### config.mk
export PLATFORM = asap7
export DESIGN_NAME = sect_reg_decode_gen_flat
export DESIGN_NICKNAME = d
export VERILOG_FILES = /design/src/rtl/sect_reg_decode_gen_if.sv /design/src/rtl/sect_reg_decode_gen.sv /design/src/flat_wrapper.sv
export SDC_FILE = /design/constraint.sdc
export NUM_CORES = 1
export LEC_CHECK = 0
export ABC_AREA = 1
export BUFFER_PORTS_ARGS = -buffer_cell BUFx4_ASAP7_75t_R
export CELL_PAD_IN_SITES_DETAIL_PLACEMENT = 1
export CELL_PAD_IN_SITES_GLOBAL_PLACEMENT = 2
export CORE_MARGIN = 3
export CORE_UTILIZATION = 25
export CORNER = BC
export DETAILED_ROUTE_END_ITERATION = 8
export MAX_ROUTING_LAYER = M5
export PLACE_DENSITY = 0.54
export SLEW_MARGIN = 20
export SYNTH_ARGS = -nofsm -noshare
export SYNTH_HDL_FRONTEND = slang
export SYNTH_SLANG_ARGS = --single-unit
### constraint.sdc
# times in ps, capacitances in fF
create_clock -name CLK -period 355 [get_ports CLK]
set_input_delay 53.25 -clock CLK [delete_from_list [all_inputs] [get_ports CLK]]
set_output_delay 53.25 -clock CLK [all_outputs]
set_load 1 [all_outputs]
### src/rtl/sect_reg_decode_gen_if.sv
// Bus bundle for the sector-register / Y-address decode block.
// The master side drives HOP/EXM/access/interrupt controls; the slave side
// returns the Y-sector select, committed sector state and stack status.
interface sect_reg_decode_gen_if #(
    parameter int unsigned SECT_W = 3,
    parameter int unsigned EXM_W  = 2
);
    localparam int unsigned N = 2**SECT_W;

    logic              HOP_LD;
    logic [SECT_W-1:0] HOP_IS;
    logic [SECT_W-1:0] HOP_DS;
    logic              HOP_PAD;
    logic              COMMIT;
    logic              EXM_LD;
    logic              EXM_EN;
    logic [EXM_W-1:0]  EXM_SEL;
    logic              ACC_REQ;
    logic              ACC_DATA;
    logic              A9;
    logic              INT_SAVE;
    logic              INT_RESTORE;
    logic              ERR_CLR;
    logic [N-1:0]      AYN;
    logic              AY_VALID;
    logic [SECT_W-1:0] IS;
    logic [SECT_W-1:0] DS;
    logic              PAD;
    logic              EXMD;
    logic              STK_EMPTY;
    logic              STK_FULL;
    logic              STK_ERR;

    modport master (
        output HOP_LD, HOP_IS, HOP_DS, HOP_PAD, COMMIT, EXM_LD, EXM_EN, EXM_SEL,
               ACC_REQ, ACC_DATA, A9, INT_SAVE, INT_RESTORE, ERR_CLR,
        input  AYN, AY_VALID, IS, DS, PAD, EXMD, STK_EMPTY, STK_FULL, STK_ERR
    );

    modport slave (
        input  HOP_LD, HOP_IS, HOP_DS, HOP_PAD, COMMIT, EXM_LD, EXM_EN, EXM_SEL,
               ACC_REQ, ACC_DATA, A9, INT_SAVE, INT_RESTORE, ERR_CLR,
        output AYN, AY_VALID, IS, DS, PAD, EXMD, STK_EMPTY, STK_FULL, STK_ERR
    );
endinterface

### src/rtl/sect_reg_decode_gen.sv
// Sector registers (IS/DS/PAD/EXMD), staged HOP loads committed at end of
// instruction, a nested interrupt context stack, and a registered active-low
// one-hot Y-sector select produced for every memory access request.
module sect_reg_decode_gen #(
    parameter int unsigned SECT_W = 3,
    parameter int unsigned EXM_W  = 2,
    parameter int unsigned DEPTH  = 2
) (
    input logic                  CLK,
    input logic                  RESET,
    sect_reg_decode_gen_if.slave bus
);
    localparam int unsigned N    = 2**SECT_W;
    localparam int unsigned SP_W = $clog2(DEPTH + 1);
    // Extended-memory sectors occupy the top 2**EXM_W decode lines.
    localparam logic [SECT_W-1:0] EXM_BASE = SECT_W'(N - 2**EXM_W);

    typedef struct packed {
        logic [SECT_W-1:0] is_v;
        logic [SECT_W-1:0] ds_v;
        logic              pad_v;
        logic              exmd_v;
        logic [EXM_W-1:0]  sel_v;
    } ctx_t;

    logic [SECT_W-1:0] is_q, is_d, ds_q, ds_d;
    logic              pad_q, pad_d, exmd_q, exmd_d;
    logic [EXM_W-1:0]  exsel_q, exsel_d;
    logic [SECT_W-1:0] stg_is_q, stg_is_d, stg_ds_q, stg_ds_d;
    logic              stg_pad_q, stg_pad_d, stg_vld_q, stg_vld_d;
    logic [N-1:0]      ayn_q, ayn_d;
    logic              ay_valid_q, ay_valid_d;
    logic              err_q, err_d;
    logic [SP_W-1:0]   sp_q, sp_d;
    ctx_t              stk_q [DEPTH];
    ctx_t              stk_d [DEPTH];

    logic              stk_empty, stk_full;
    logic              save_only, restore_only, fault;
    ctx_t              cur, top;
    logic [SECT_W-1:0] idx;

    assign stk_empty    = (sp_q == '0);
    assign stk_full     = (sp_q == SP_W'(DEPTH));
    assign save_only    = bus.INT_SAVE & ~bus.INT_RESTORE;
    assign restore_only = bus.INT_RESTORE & ~bus.INT_SAVE;

    // Next-state: stack ops take precedence over HOP/COMMIT; decode uses current regs.
    always_comb begin
        is_d       = is_q;
        ds_d       = ds_q;
        pad_d      = pad_q;
        exmd_d     = exmd_q;
        exsel_d    = exsel_q;
        stg_is_d   = stg_is_q;
        stg_ds_d   = stg_ds_q;
        stg_pad_d  = stg_pad_q;
        stg_vld_d  = stg_vld_q;
        sp_d       = sp_q;
        stk_d      = stk_q;
        ayn_d      = ayn_q;
        ay_valid_d = 1'b0;
        fault      = bus.INT_SAVE & bus.INT_RESTORE;
        cur        = {is_q, ds_q, pad_q, exmd_q, exsel_q};
        top        = stk_q[0];
        idx        = ds_q;

        for (int unsigned i = 0; i < DEPTH; i++) begin
            if (sp_q == SP_W'(i + 1)) top = stk_q[i];
        end

        if (restore_only) begin
            if (stk_empty) begin
                fault = 1'b1;
            end else begin
                is_d      = top.is_v;
                ds_d      = top.ds_v;
                pad_d     = top.pad_v;
                exmd_d    = top.exmd_v;
                exsel_d   = top.sel_v;
                stg_vld_d = 1'b0;
                sp_d      = sp_q - SP_W'(1);
            end
        end else begin
            if (save_only) begin
                // Push is taken from the current registers, so a same-cycle
                // COMMIT is dropped and a same-cycle EXM_LD lands after it.
                if (stk_full) begin
                    fault = 1'b1;
                end else begin
                    for (int unsigned i = 0; i < DEPTH; i++) begin
                        if (sp_q == SP_W'(i)) stk_d[i] = cur;
                    end
                    sp_d = sp_q + SP_W'(1);
                end
                stg_vld_d = 1'b0;
            end else if (bus.HOP_LD && bus.COMMIT) begin
                is_d      = bus.HOP_IS;
                ds_d      = bus.HOP_DS;
                pad_d     = bus.HOP_PAD;
                stg_vld_d = 1'b0;
            end else if (bus.HOP_LD) begin
                stg_is_d  = bus.HOP_IS;
                stg_ds_d  = bus.HOP_DS;
                stg_pad_d = bus.HOP_PAD;
                stg_vld_d = 1'b1;
            end else if (bus.COMMIT && stg_vld_q) begin
                is_d      = stg_is_q;
                ds_d      = stg_ds_q;
                pad_d     = stg_pad_q;
                stg_vld_d = 1'b0;
            end
            if (bus.EXM_LD) begin
                exmd_d  = bus.EXM_EN;
                exsel_d = bus.EXM_SEL;
            end
        end

        err_d = fault ? 1'b1 : (bus.ERR_CLR ? 1'b0 : err_q);

        if (!bus.ACC_DATA)  idx = is_q;
        else if (exmd_q)    idx = EXM_BASE + SECT_W'(exsel_q);
        else if (pad_q)     idx = is_q;
        else if (bus.A9)    idx = SECT_W'(N - 1);

        if (bus.ACC_REQ) begin
            ayn_d      = ~(N'(1) << idx);
            ay_valid_d = 1'b1;
        end
    end

    // State registers with asynchronous reset, including the context stack.
    always_ff @(posedge CLK or posedge RESET) begin
        if (RESET) begin
            is_q       <= '0;
            ds_q       <= '0;
            pad_q      <= 1'b0;
            exmd_q     <= 1'b0;
            exsel_q    <= '0;
            stg_is_q   <= '0;
            stg_ds_q   <= '0;
            stg_pad_q  <= 1'b0;
            stg_vld_q  <= 1'b0;
            ayn_q      <= '1;
            ay_valid_q <= 1'b0;
            err_q      <= 1'b0;
            sp_q       <= '0;
            for (int unsigned i = 0; i < DEPTH; i++) stk_q[i] <= '0;
        end else begin
            is_q       <= is_d;
            ds_q       <= ds_d;
            pad_q      <= pad_d;
            exmd_q     <= exmd_d;
            exsel_q    <= exsel_d;
            stg_is_q   <= stg_is_d;
            stg_ds_q   <= stg_ds_d;
            stg_pad_q  <= stg_pad_d;
            stg_vld_q  <= stg_vld_d;
            ayn_q      <= ayn_d;
            ay_valid_q <= ay_valid_d;
            err_q      <= err_d;
            sp_q       <= sp_d;
            stk_q      <= stk_d;
        end
    end

    assign bus.AYN       = ayn_q;
    assign bus.AY_VALID  = ay_valid_q;
    assign bus.IS        = is_q;
    assign bus.DS        = ds_q;
    assign bus.PAD       = pad_q;
    assign bus.EXMD      = exmd_q;
    assign bus.STK_EMPTY = stk_empty;
    assign bus.STK_FULL  = stk_full;
    assign bus.STK_ERR   = err_q;
endmodule

### src/flat_wrapper.sv
// flat-port wrapper written by rule: the top's interface ports become plain ports
module sect_reg_decode_gen_flat 
#(
    parameter int unsigned SECT_W = 3,
    parameter int unsigned EXM_W  = 2,
    parameter int unsigned DEPTH  = 2
)
  (CLK, RESET, bus_HOP_LD, bus_HOP_IS, bus_HOP_DS, bus_HOP_PAD, bus_COMMIT, bus_EXM_LD, bus_EXM_EN, bus_EXM_SEL, bus_ACC_REQ, bus_ACC_DATA, bus_A9, bus_INT_SAVE, bus_INT_RESTORE, bus_ERR_CLR, bus_AYN, bus_AY_VALID, bus_IS, bus_DS, bus_PAD, bus_EXMD, bus_STK_EMPTY, bus_STK_FULL, bus_STK_ERR);
  sect_reg_decode_gen_if #(.SECT_W(SECT_W), .EXM_W(EXM_W)) bus_i ();
  input logic CLK;
  input logic RESET;
  input wire logic [$bits(bus_i.HOP_LD)-1:0] bus_HOP_LD;
  input wire logic [$bits(bus_i.HOP_IS)-1:0] bus_HOP_IS;
  input wire logic [$bits(bus_i.HOP_DS)-1:0] bus_HOP_DS;
  input wire logic [$bits(bus_i.HOP_PAD)-1:0] bus_HOP_PAD;
  input wire logic [$bits(bus_i.COMMIT)-1:0] bus_COMMIT;
  input wire logic [$bits(bus_i.EXM_LD)-1:0] bus_EXM_LD;
  input wire logic [$bits(bus_i.EXM_EN)-1:0] bus_EXM_EN;
  input wire logic [$bits(bus_i.EXM_SEL)-1:0] bus_EXM_SEL;
  input wire logic [$bits(bus_i.ACC_REQ)-1:0] bus_ACC_REQ;
  input wire logic [$bits(bus_i.ACC_DATA)-1:0] bus_ACC_DATA;
  input wire logic [$bits(bus_i.A9)-1:0] bus_A9;
  input wire logic [$bits(bus_i.INT_SAVE)-1:0] bus_INT_SAVE;
  input wire logic [$bits(bus_i.INT_RESTORE)-1:0] bus_INT_RESTORE;
  input wire logic [$bits(bus_i.ERR_CLR)-1:0] bus_ERR_CLR;
  output wire logic [$bits(bus_i.AYN)-1:0] bus_AYN;
  output wire logic [$bits(bus_i.AY_VALID)-1:0] bus_AY_VALID;
  output wire logic [$bits(bus_i.IS)-1:0] bus_IS;
  output wire logic [$bits(bus_i.DS)-1:0] bus_DS;
  output wire logic [$bits(bus_i.PAD)-1:0] bus_PAD;
  output wire logic [$bits(bus_i.EXMD)-1:0] bus_EXMD;
  output wire logic [$bits(bus_i.STK_EMPTY)-1:0] bus_STK_EMPTY;
  output wire logic [$bits(bus_i.STK_FULL)-1:0] bus_STK_FULL;
  output wire logic [$bits(bus_i.STK_ERR)-1:0] bus_STK_ERR;
  assign bus_i.HOP_LD = bus_HOP_LD;
  assign bus_i.HOP_IS = bus_HOP_IS;
  assign bus_i.HOP_DS = bus_HOP_DS;
  assign bus_i.HOP_PAD = bus_HOP_PAD;
  assign bus_i.COMMIT = bus_COMMIT;
  assign bus_i.EXM_LD = bus_EXM_LD;
  assign bus_i.EXM_EN = bus_EXM_EN;
  assign bus_i.EXM_SEL = bus_EXM_SEL;
  assign bus_i.ACC_REQ = bus_ACC_REQ;
  assign bus_i.ACC_DATA = bus_ACC_DATA;
  assign bus_i.A9 = bus_A9;
  assign bus_i.INT_SAVE = bus_INT_SAVE;
  assign bus_i.INT_RESTORE = bus_INT_RESTORE;
  assign bus_i.ERR_CLR = bus_ERR_CLR;
  assign bus_AYN = bus_i.AYN;
  assign bus_AY_VALID = bus_i.AY_VALID;
  assign bus_IS = bus_i.IS;
  assign bus_DS = bus_i.DS;
  assign bus_PAD = bus_i.PAD;
  assign bus_EXMD = bus_i.EXMD;
  assign bus_STK_EMPTY = bus_i.STK_EMPTY;
  assign bus_STK_FULL = bus_i.STK_FULL;
  assign bus_STK_ERR = bus_i.STK_ERR;
  sect_reg_decode_gen #(.SECT_W(SECT_W), .EXM_W(EXM_W), .DEPTH(DEPTH)) u_core (.CLK(CLK), .RESET(RESET), .bus(bus_i));
endmodule
## Word level (Yosys, flattened, before mapping)

Index checks and enable logic that the tools add are counted.

- Bits in registers: 50
- Bits in latches: 0
- RAM bits: 0
- Bits in read-only memories: 0
- Input port bits: 21
- Output and inout port bits: 20
- Word-level logic and storage cells: 104
- Memories kept: 0

- Add/sub/neg operators: 3
- $mul: 0
- Div/mod/pow operators: 0
- Order comparisons: 0
- Equal/unequal tests: 6
- Shift-type cells: 1
- Mux-type cells: 46
- Bitwise logic cells: 10
- Reduce and logical (&&, ||, !) cells: 15

Operators with widths:

| operator | count |
|---|---|
| 2-to-1 mux 3 bit | 16 |
| 2-to-1 mux 1 bit | 22 |
| AND reduction 4 bit | 4 |
| 2-to-1 mux 2 bit | 7 |
| 2-to-1 mux 10 bit | 1 |
| inverter 8 bit | 1 |
| left shift 1 x 3 -> 8 bit, first input constant | 1 |
| inverter 1 bit | 6 |
| nonzero test 2 bit | 3 |
| nonzero test 5 bit | 1 |
| != test 2 bit, second input constant | 2 |
| AND reduction 2 bit | 2 |
| adder 3 x 2 -> 3 bit, first input constant | 1 |
| bitwise AND 1 bit | 3 |
| != test 3 x 1 -> 1 bit, second input constant | 1 |
| AND reduction 3 bit | 1 |
| nonzero test 3 bit | 1 |
| adder 2 x 1 -> 2 bit, second input constant | 1 |
| == test 2 x 1 -> 1 bit, second input constant | 1 |
| == test 2 bit, second input constant | 1 |
| logical AND 1 bit | 2 |
| logical NOT 2 bit | 1 |
| != test 2 x 1 -> 1 bit, second input constant | 1 |
| subtractor 2 x 1 -> 2 bit, second input constant | 1 |

## Longest topological paths before layout

Gate-level depths: netlist of run 1.

- Depth in word-level cells: 6
- Depth in mapped cells: 8
- Mapped depth without buffers: 7

## Least setup slack after synthesis of run 1

No wires, ideal clock.

- Kind: input -> register
- From: input port bus_INT_SAVE
- To: register u_core.stg_is_q[2]
- Setup time: 14.7 ps
- Arrival: 160.7 ps
- Required time: 340.3 ps
- Slack: 179.6 ps
- Stages: 6
- Path buffers: 1
- Path through: INVx3 NOR2x1 OR4x2 BUFx6f AND2x2 NOR2x2

- Longest elaborated chain between the ends: 4
- Elaborated cells on any way between the ends: 6
- Those cells by class: bitwise (5); reduce/logical (1)

RTL lines:

| item | line | source |
|---|---|---|
| start: declaration | flat_wrapper.sv:23 | `input wire logic [$bits(bus_i.INT_SAVE)-1:0] bus_INT_SAVE;` |
| inverter 1 bit | sect_reg_decode_gen.sv:46 | `assign restore_only = bus.INT_RESTORE & ~bus.INT_SAVE;` |
| bitwise AND 1 bit | sect_reg_decode_gen.sv:46 |  |
| inverter 1 bit (no line) | -- |  |
| AND reduction 4 bit (no line) (*) | -- |  |
| end signal: assignment | sect_reg_decode_gen.sv:155 | `stg_is_q <= stg_is_d;` |
| end: declaration | sect_reg_decode_gen.sv:29 | `logic [SECT_W-1:0] stg_is_q, stg_is_d, stg_ds_q, stg_ds_d;` |

Every way passes the cells marked *; elsewhere a longest branch is shown, timed or not.
A chain may end at the register's enable or synchronous reset.

## Worst setup path after layout of run 1

- From: register u_core.sp_q[1]
- To: output port bus_STK_FULL

- Longest elaborated chain between the ends: 1

RTL lines:

| item | line | source |
|---|---|---|
| start: declaration | sect_reg_decode_gen.sv:34 | `logic [SP_W-1:0] sp_q, sp_d;` |
| start signal: assignment | sect_reg_decode_gen.sv:162 | `sp_q <= sp_d;` |
| == test 2 bit | sect_reg_decode_gen.sv:44 | `assign stk_full = (sp_q == SP_W'(DEPTH));` |
| end: declaration | flat_wrapper.sv:33 | `output wire logic [$bits(bus_i.STK_FULL)-1:0] bus_STK_FULL;` |

Every way passes these cells.

==> results of run 1 <==
==> routing by layer <==
layer | track usage (%) | vias up | share of wire, %
M1 | - | 1104 | -
M2 | 7.99 | 1549 | 44
M3 | 6.64 | 74 | 46
M4 | 1.60 | 26 | 6.5
M5 | 0.996 | 0 | 3.4
M6 | - | 0 | 0
M7 | - | - | 0
==> flip-flops by register name, summed over array words and instances (netlist names) <==
signal               flops
u_core.bus.DS            3
u_core.bus.AY_VALID      1
u_core.stg_is_q          3
u_core.stg_pad_q         1
u_core.sp_q              2
u_core.stk_q            20
u_core.exsel_q           2
u_core.bus.AYN           8
u_core.bus.IS            3
u_core.bus.PAD           1
u_core.stg_ds_q          3
u_core.stg_vld_q         1
u_core.bus.EXMD          1
u_core.bus.STK_ERR       1
==> worst max path at each step <==
| stage | start | to | slack [ps] | depth (start not counted) |
|---|---|---|---|---|
| 2_1_floorplan | RESET | u_core.bus.AYN[0] | 161 | 1 |
| 3_3_place_gp | u_core.sp_q[1] | bus_STK_FULL | 120 | 4 |
| 3_5_place_dp | u_core.sp_q[1] | bus_STK_FULL | 116 | 4 |
| 4_1_cts | u_core.sp_q[1] | bus_STK_FULL | 62 | 4 |
| 5_1_grt | u_core.sp_q[1] | bus_STK_FULL | 50 | 4 |
| 6_report | u_core.sp_q[1] | bus_STK_FULL | 64 | 4 |
==> cells by family (layout without fill, tap and decap cells) <==
| family | after synthesis | after routing | synth area share, % |
|---|---|---|---|
| buf+inv | 53 | 89 | 7.68 |
| simple gates | 122 | 122 | 25.8 |
| compound gates | 84 | 84 | 21.7 |
| other cells | 1 | 50 | 0.102 |
| flops | 50 | 50 | 44.4 |
| xor+xnor | 1 | 1 | 0.375 |
==> power groups by stage <==
stage | Combinational, µW | Clock [µW] | Sequential [µW]
after CTS | 432 | 124 | 379
final | 421 | 117 | 378
after detailed placement | 431 | 0 | 385
after global placement | 429 | 0 | 386
after global routing | 451 | 128 | 384
after floorplan | 356 | 0 | 368
==> through the flow <==
| step | instances | area [µm²] | utilization (%) | setup slack (ps) |
|---|---|---|---|---|
| 2_1_floorplan | 360 | 44.9 | - | 161 |
| 3_3_place_gp | 482 | 50.4 | 30.5 | 120 |
| 3_5_place_dp | 482 | 50.4 | 30.5 | 116 |
| 4_1_cts | 490 | 51.2 | 31.0 | 62.3 |
| 5_1_grt | 490 | 51.2 | 31.0 | 50.0 |
| 6_report | 490 | 51.2 | 31.0 | 64.1 |
==> area by class of cell <==
cell class | instances | area [µm²]
clock buffer | 5 | 0.510
fill | 946 | 114
inverter | 39 | 1.84
multi-input combinational | 207 | 20.4
timing repair buffer | 42 | 4.26
sequential | 50 | 19.0
clock inverter | 3 | 0.248
tap | 94 | 2.74
tie | 50 | 2.19
==> cells in the mapped netlist <==
| library cell | instances |
|---|---|
| NAND2x1 | 27 |
| AND2x2 | 10 |
| NAND2x2 | 1 |
| OAI21x1 | 20 |
| INVx2 | 1 |
| NOR3x1 | 1 |
| OA21x2 | 10 |
| NOR2x1 | 65 |
| AOI211x1 | 7 |
| OR4x2 | 1 |
| TIEHIx1 | 1 |
| AOI21x1 | 18 |
| INVx3 | 1 |
| XOR2x2 | 1 |
| AND3x1 | 13 |
| INVx1 | 35 |
| BUFx2 | 5 |
| OR2x2 | 1 |
| NOR2x2 | 3 |
| INVx4 | 2 |
| BUFx3 | 4 |
| DFFASRHQNx1 | 50 |
| BUFx6f | 5 |
| AOI22x1 | 1 |
| AO21x1 | 28 |
==> critical path: stages, from the launching register on <==
cell         delay (ps)
DFFASRHQNx1          63
INVx1                31
NAND2x1              45
INVx1                23
BUFx4                26
==> reports/metrics.yaml, run 1 <==
sta:
  fin_crit_sh_pct: 81.9
  finalClockSkew_ps: 4.22
  slew_headroom_pct: 57.0
  whs_ps: 15.2
  tightestPinTransition_ps: 138
  rsz0062_at_grt: "no"
  final_max_slew_violation_count: 0
  fin_tns_setup_ps: 0
  final_hold_viol_count: 0
  max_freq_mhz: 3440
  min_period_ps: 291
  final_setup_vio_count: 0
grt:
  maximum_number_of_pins_on_one_net_before_global_route_repair: 35
  grtUsageTotal_pct: 4.60
  first_pass_grt_wire_length_mm: 1.59
  gr-total-overflow: 0
  first_global_vias: 2689
final_layout:
  post_route_cells_drive_above_1_share_pct: 20.5
  layout_common_cells: "NOR2x1 (65), DFFASRHQNx1 (50), TIEHIx1 (50)"
  insertedDiodeCount: 0
  layout.cells.most_common: "NOR2x1"
  layout.nets: 416
  area_added_between_synthesis_and_finish_pct: 19.8
floorplan:
  placementRows: 47
  die_y_um: 19.1
  design.die.area_um2: 364
  initial_core_util_pct: 25.9
  fp.coreArea_um2: 165
  top_level_ports: 41
  chipWidth_um: 19.1
route:
  final_antenna_net_count: 0
  totalWireLength_mm: 1.04
  vias_per_inst: 5.62
  drc: 0
  wirelength_per_cell_um: 2.11
  detailedRoute.firstIterationViolations: 42
  wl_m3_um: 476
  overall_via_count_from_detail_route: 2753
  m4_wirelength_um: 67
  drt_pass1_iterations: 3
  detail_route.wirelength.m2_um: 455
pwr:
  p_switching_uw: 367
  intPower_uw: 549
  worst_ir_drop_vdd_mv: 2.91
  power_leakage_uw: 0.0240
  relative_contribution_of_sequential_cells_to_total_power_pct: 41.3
  combPwrFrac_pct: 45.9
  power-per-cell-area_mw_per_mm2: 17900
  swShare_pct: 40.0
  power.share.clock_pct: 12.8
  final_power_uw: 916
clocking:
  cts_tree: "done"
  post-cts-setup-buffer-count: 0
  clock-root-buffer: "BUFx4"
  holdBufCountCts: 0
  max-clock-path-buffers: 2
  clk_transition_reported_paths_ps: 25
  cts-htree-levels: 2
  worst_skew_pair.late_latency_ps: 47
  postCtsResizedCells: 0
  clock-sinks: 50
  cts_made_buffers: 5
yosys:
  syn-cell-area_um2: 42.7
  syn_area_per_cell_um2: 0.137
  synthesis.yosys.warnings: 1
  netlist.area_leader.share_pct: 44.4
  synth_cells: 311
  post_synth_main_area_contributors: "DFFASRHQNx1 (44%), NOR2x1 (13%), AO21x1 (5.7%)"
  yosysTopAreaCell: "DFFASRHQNx1"
  ys_types: 25
  yosys_register_bits: 50
  synth.yosys.seq_area_share_pct: 44.4
worst_setup_path:
  setup.worst_path.end_class: "output pin"
  critical_path.reg2reg.startpoint: "u_core.sp_q[0]"
  cp_max_fo: 12
  r2r_setup_slk_ps: 140
  worstSetupPathType: "reg -> out"
  crit_path_start_kind: "register"
  crit_required_ps: 302
  count_of_cells_along_the_worst_register_to_register_path: 4
  cp.arrival_ps: 238
  r2r_end: "u_core.stk_q[4]"
job:
  cap_viol_max_count: 0
place:
  final_wtd_congestion: 0.594
  port_buffers: 40
  detailed_place_hpwl_um: 804
hold_path:
  hold_path_startpoint: "bus_ACC_REQ"
  whs_path_depth: 1
  min-delay-path-class: "in -> reg"
  min_delay_worst_endpoint: "u_core.bus.AY_VALID"
run_status:
  outcome: "finished, final reports clean"
Note: power is estimated with default switching activity, not from simulation.
==> run 2: changes to the inputs <==
==> constraint.sdc (replaced) <==
# times in ps, capacitances in fF
create_clock -name CLK -period 280 [get_ports CLK]
set_input_delay 42 -clock CLK [delete_from_list [all_inputs] [get_ports CLK]]
set_output_delay 42 -clock CLK [all_outputs]
set_load 1 [all_outputs]
==> run 2 against run 1 <==
Sequential power grew 27%. First-iteration DRC count is the same. Power grew 31%. Setup slack lost 48 ps. Register-to-register slack lost 77 ps. Non-clock buffer count grew 5. Largest cell class unchanged. Largest power group unchanged.
==> reports/metrics.yaml, run 2 (synthesized netlist as in run 1, its figures left out) <==
run_status:
  outcome: "finished, final reports clean"
final_layout:
  insertedDiodeCount: 0  # unchanged
  final_non_filler_cell_total: 495  # +1.0%
  post_route_cells_drive_above_1_share_pct: 21.4  # +0.99 points
  filler_cell_count: 946  # unchanged
  layout.core_utilization_pct: 31.4  # +0.45 points
  layout.cell_area.non_filler_um2: 51.9  # +1.5%
  largest_register_ff_count: 20  # unchanged
  layout.nets: 421  # +1.2%
  layout.cells.most_common: "NOR2x1"
  top_register: "u_core.stk_q"
  area_added_between_synthesis_and_finish_pct: 21.5
  layout_common_cells: "NOR2x1 (65), DFFASRHQNx1 (50), TIEHIx1 (50)"
route:
  wirelength_per_cell_um: 2.08  # -1.3%
  drt_pass1_iterations: 2  # -1
  m4_wirelength_um: 65  # -3.0%
  vias_per_inst: 5.69  # +1.2%
  detailedRoute.firstIterationViolations: 42  # unchanged
  wl_m3_um: 488  # +2.5%
  drc: 0  # unchanged
  detail_route.wirelength.m2_um: 440  # -3.3%
  overall_via_count_from_detail_route: 2815  # +2.3%
  final_antenna_net_count: 0  # unchanged
  totalWireLength_mm: 1.03  # -0.29%
place:
  place.detailed.instances: 487  # +1.0%
  placedInstanceArea_um2: 50.9  # +0.98%
  port_buffers: 40  # unchanged
  final_wtd_congestion: 0.556  # -6.5%
  detailed_place_hpwl_um: 806  # +0.25%
clocking:
  clock-sinks: 50  # unchanged
  worst_skew_pair.late_latency_ps: 46  # about the same
  holdBufCountCts: 0  # unchanged
  cts_made_buffers: 5  # unchanged
  clk_transition_reported_paths_ps: 23  # -2 ps
  max-clock-path-buffers: 2  # unchanged
  cts-htree-levels: 2  # unchanged
  clock-root-buffer: "BUFx4"
  postCtsResizedCells: 0  # unchanged
  cts_tree: "done"
  post-cts-setup-buffer-count: 0  # unchanged
sta:
  fin_tns_setup_ps: 0  # unchanged
  final_max_slew_violation_count: 0  # unchanged
  final_setup_vio_count: 0  # unchanged
  finalClockSkew_ps: 3.23  # -0.985 ps
  max_freq_mhz: 3790
  final_hold_viol_count: 0  # unchanged
  slew_headroom_pct: 59.4  # +2.5 points
  whs_ps: 5.15  # -10.1 ps
  fin_crit_sh_pct: 94.3
  min_period_ps: 264
  tightestPinTransition_ps: 130  # -7.85 ps
  rsz0062_at_grt: "no"
grt:
  maximum_number_of_pins_on_one_net_before_global_route_repair: 36  # +2.9%
  grtUsageTotal_pct: 4.58  # -0.018 points
  first_pass_grt_wire_length_mm: 1.59  # -0.56%
  gr-total-overflow: 0  # unchanged
  first_global_vias: 2753  # +2.4%
pwr:
  worst_ir_drop_vdd_mv: 3.84  # +32%
  power-per-cell-area_mw_per_mm2: 23100  # +29%
  power_leakage_uw: 0.0248  # +3.3%
hold_path:
  min-delay-path-class: "in -> reg"
floorplan:
  top_level_ports: 41  # unchanged
  fp.coreArea_um2: 165  # unchanged
  die_y_um: 19.1  # unchanged
  chipWidth_um: 19.1  # unchanged
  placementRows: 47  # unchanged
  design.die.area_um2: 364  # unchanged
  initial_core_util_pct: 25.9  # unchanged
worst_setup_path:
  worstSetupPathType: "reg -> out"
  setup.worst_path.end_class: "output pin"
  crit_required_ps: 238  # -64 ps
  cp_max_fo: 8  # -4
  crit_path_start_kind: "register"
  cp.arrival_ps: 222  # -16 ps
job:
  cap_viol_max_count: 0  # unchanged
## run 2: changes by cell type in the layout (fill, tap and decap cells not counted), sizes merged
cell / before / now
BUF: 47 / 54
INV: 42 / 40
## run 2: worst max-delay path: stages, from the launching register on
cell and delay [ps]:
DFFASRHQNx1 63, INVx1 33, NAND2x1 33, INVx1 21, BUFx4 24
## run 2: layout make-up
class | count | area, µm² | share of cell area (%)
clock buffers | 7 | 0.919 | 1.77
clock inverters | 1 | 0.0875 | 0.168
inverters | 39 | 1.84 | 3.54
multi-input cells | 207 | 20.4 | 39.4
flip-flops and latches | 50 | 19.0 | 36.5
well taps | 94 | 2.74 | 5.28
tie cells | 50 | 2.19 | 4.21
repair buffers | 47 | 4.75 | 9.15
## run 2: path summary, 6_finish.rpt
kind                                   from                   to  slack (ps)  cells after the start
setup / recovery             u_core.sp_q[1]         bus_STK_FULL          16                      4
hold / removal                  bus_ACC_REQ  u_core.bus.AY_VALID           5                      1
setup reg to reg             u_core.sp_q[1]     u_core.bus.IS[2]          64                      7
hold reg to reg            u_core.stg_vld_q     u_core.stg_vld_q          46                      3
max in group asynchronous             RESET     u_core.stk_q[11]         184                      3
min in group asynchronous             RESET  u_core.bus.AY_VALID          28                      2
## run 2: where the power goes
group,internal (µW),switching [µW],leakage [µW],total [µW]
clock network,85.5,94.6,0.000826,180
logic,248,293,0.0179,541
registers,404,76.1,0.00604,480
## run 2: routing by layer
metal,GRT usage [%],share of wire (%)
M7,-,0
M5,1.24,3.6
M4,1.54,6.3
M6,-,0
M2,7.53,43
M3,6.85,47
## run 2: through the flow
step	total power [µW]	setup WS, ps
finish	1200	16.1
global route	1260	1.31
CTS	1220	10.7
detailed placement	1040	64.9
global placement	1040	64.5
floorplan	918	96.8
==> run 3: changes to the inputs <==
--- a/config.mk
+++ b/config.mk
@@ -6,7 +6,7 @@
 export NUM_CORES = 1
 export LEC_CHECK = 0
 export ABC_AREA = 1
-export BUFFER_PORTS_ARGS = -buffer_cell BUFx4_ASAP7_75t_R
+export BUFFER_PORTS_ARGS = -buffer_cell BUFx3_ASAP7_75t_R
 export CELL_PAD_IN_SITES_DETAIL_PLACEMENT = 1
 export CELL_PAD_IN_SITES_GLOBAL_PLACEMENT = 2
 export CORE_MARGIN = 3
==> run 3 against run 2 <==
Clock-buffer cell count shrank 2. Wire length shrank 0.58%. Register-to-register slack is essentially flat. Cell count is the same. Maximum frequency is 1.9% higher. Die area unchanged. Clock power fell by 13%. Via count shrank 1.4%. First-iteration DRC count grew 33%. Global-route usage hardly changed. Flip-flop and latch count unchanged. Largest power group unchanged.
==> reports/metrics.yaml, run 3 (synthesized netlist as in run 1, its figures left out) <==
run_status:
  outcome: "finished, final reports clean"
sta:
  fin_tns_setup_ps: 0  # unchanged
  max_freq_mhz: 3860  # +1.9%
  final_max_slew_violation_count: 0  # unchanged
  finalClockSkew_ps: 3.63  # +0.391 ps
  final_hold_viol_count: 0  # unchanged
  rsz0062_at_grt: "no"
  min_period_ps: 259  # -4.91 ps
  whs_ps: 7.34  # +2.20 ps
  fin_crit_sh_pct: 92.5  # -1.8 points
  slew_headroom_pct: 56.3  # -3.1 points
  tightestPinTransition_ps: 140  # +10.1 ps
  final_setup_vio_count: 0  # unchanged
floorplan:
  initial_core_util_pct: 25.9  # unchanged
  fp.coreArea_um2: 165  # unchanged
  top_level_ports: 41  # unchanged
  chipWidth_um: 19.1  # unchanged
  die_y_um: 19.1  # unchanged
  design.die.area_um2: 364  # unchanged
  placementRows: 47  # unchanged
worst_setup_path:
  setup.worst_path.end_class: "output pin"
  worst_path_dominant_cell_family: "buffers and inverters"
  crit_required_ps: 238  # about the same
  crit_path_top_delay_cell: "DFFASRHQNx1"
  worstPathBufferInverterCount: 3  # unchanged
  worstSetupPathType: "reg -> out"
  timing.critical_path.slowest_cell_delay_ps: 63  # about the same
  r2r_setup_slk_ps: 65  # about the same
  path_cells: "INVx1 > NAND2x2 > INVx1 > BUFx3"
  cp.arrival_ps: 217  # -5 ps
  cp_common_cell: "INVx1"
  cp_max_fo: 12  # +4
  crit_path_start_kind: "register"
clocking:
  clock-sinks: 50  # unchanged
  post-cts-setup-buffer-count: 0  # unchanged
  clk_transition_reported_paths_ps: 24  # about the same
  cts_made_buffers: 5  # unchanged
  cts_tree: "done"
  clock-root-buffer: "BUFx4"
  cts-htree-levels: 2  # unchanged
  worst_skew_pair.late_latency_ps: 47  # about the same
  max-clock-path-buffers: 2  # unchanged
place:
  final_wtd_congestion: 0.578  # +4.0%
  detailed_place_hpwl_um: 804  # -0.33%
  port_buffers: 40  # unchanged
  placedInstanceArea_um2: 50.2  # -1.3%
grt:
  maximum_number_of_pins_on_one_net_before_global_route_repair: 36  # unchanged
  first_global_vias: 2725  # -1.0%
  grtUsageTotal_pct: 4.56  # -0.023 points
  first_pass_grt_wire_length_mm: 1.58  # -0.44%
  gr-total-overflow: 0  # unchanged
pwr:
  power_leakage_uw: 0.0240  # -3.2%
  worst_ir_drop_vdd_mv: 3.39  # -12%
  power-per-cell-area_mw_per_mm2: 22700  # -2.0%
final_layout:
  layout.nets: 421  # unchanged
  layout.cell_area.non_filler_um2: 51.4  # -1.0%
  layout.core_utilization_pct: 31.1  # -0.33 points
  layout_common_cells: "NOR2x1 (65), DFFASRHQNx1 (50), TIEHIx1 (50)"
  filler_cell_count: 943  # -0.32%
  insertedDiodeCount: 0  # unchanged
  largest_register_ff_count: 20  # unchanged
  post_route_cells_drive_above_1_share_pct: 21.7  # +0.25 points
  area_added_between_synthesis_and_finish_pct: 20.3
  layout.cells.most_common: "NOR2x1"
  top_register: "u_core.stk_q"
route:
  final_antenna_net_count: 0  # unchanged
  drc: 0  # unchanged
  detailedRoute.firstIterationViolations: 56  # +33%
  totalWireLength_mm: 1.03  # -0.58%
  drt_pass1_iterations: 2  # unchanged
  wirelength_per_cell_um: 2.07  # -0.58%
  vias_per_inst: 5.61  # -1.4%
  overall_via_count_from_detail_route: 2775  # -1.4%
job:
  cap_viol_max_count: 0  # unchanged
hold_path:
  min-delay-path-class: "in -> reg"
[run 3: cell count changes in the layout (fill, tap and decap cells not counted), sizes merged]
| cell | delta |
|---|---|
| BUF | -2 |
| INV | +1 |
| CKINVDC | +1 |
[run 3: power by group]
group	total (µW)	internal [µW]	switching [µW]
registers	480	404	76.6
logic	529	234	294
clock network	156	51.6	104
total	1160	690	475
[run 3: tightest hold or removal path, delay by kind of cell]
kind          cells  cell delay, ps
simple gates      2              15
buf+inv           1              11
[run 3: path summary, 6_finish.rpt]
path                                        from  depth (start not counted)                 end
min in group asynchronous                  RESET                          2     u_core.bus.EXMD
worst min register to register  u_core.stg_vld_q                          3    u_core.stg_vld_q
worst min-delay path               bus_HOP_IS[1]                          3  u_core.stg_is_q[1]
max in group asynchronous                  RESET                          3      u_core.sp_q[0]
worst max register to register    u_core.sp_q[0]                          4    u_core.stk_q[14]
worst max-delay path              u_core.sp_q[1]                          4        bus_STK_FULL
[run 3: area by class of cell]
cell class                      count  area, µm²  area share [%]
Timing Repair Buffer               47       4.16            8.09
Multi-Input combinational cell    207       20.5            39.9
Sequential cell                    50       19.0            36.9
Tap cell                           94       2.74            5.33
Clock buffer                        5      0.510           0.993
Clock inverter                      3      0.496           0.965
Tie cell                           50       2.19            4.26
Inverter                           39       1.84            3.58
[run 3: per-layer routing]
layer	vias to the layer above	wire length [µm]	GRT usage (%)
M2	1552	445	7.67
M6	0	0	-
M3	81	481	6.76
M5	0	26	0.865
M1	1114	-	-
M7	-	0	-
M4	28	73	1.76
[run 3: repair_timing]
item	CTS	global route
setup endpoints to repair	0	1
hold buffers	1	0
endpoints found under the hold margin	1	0
resized for setup	0	1
[run 3: through the flow]
step,cells,setup WS [ps],power [µW]
2_1_floorplan,360,96.8,918
4_1_cts,495,3.01,1180
5_1_grt,495,7.81,1220
3_5_place_dp,486,58.1,1030
6_report,495,21.0,1160
3_3_place_gp,486,61.2,1020
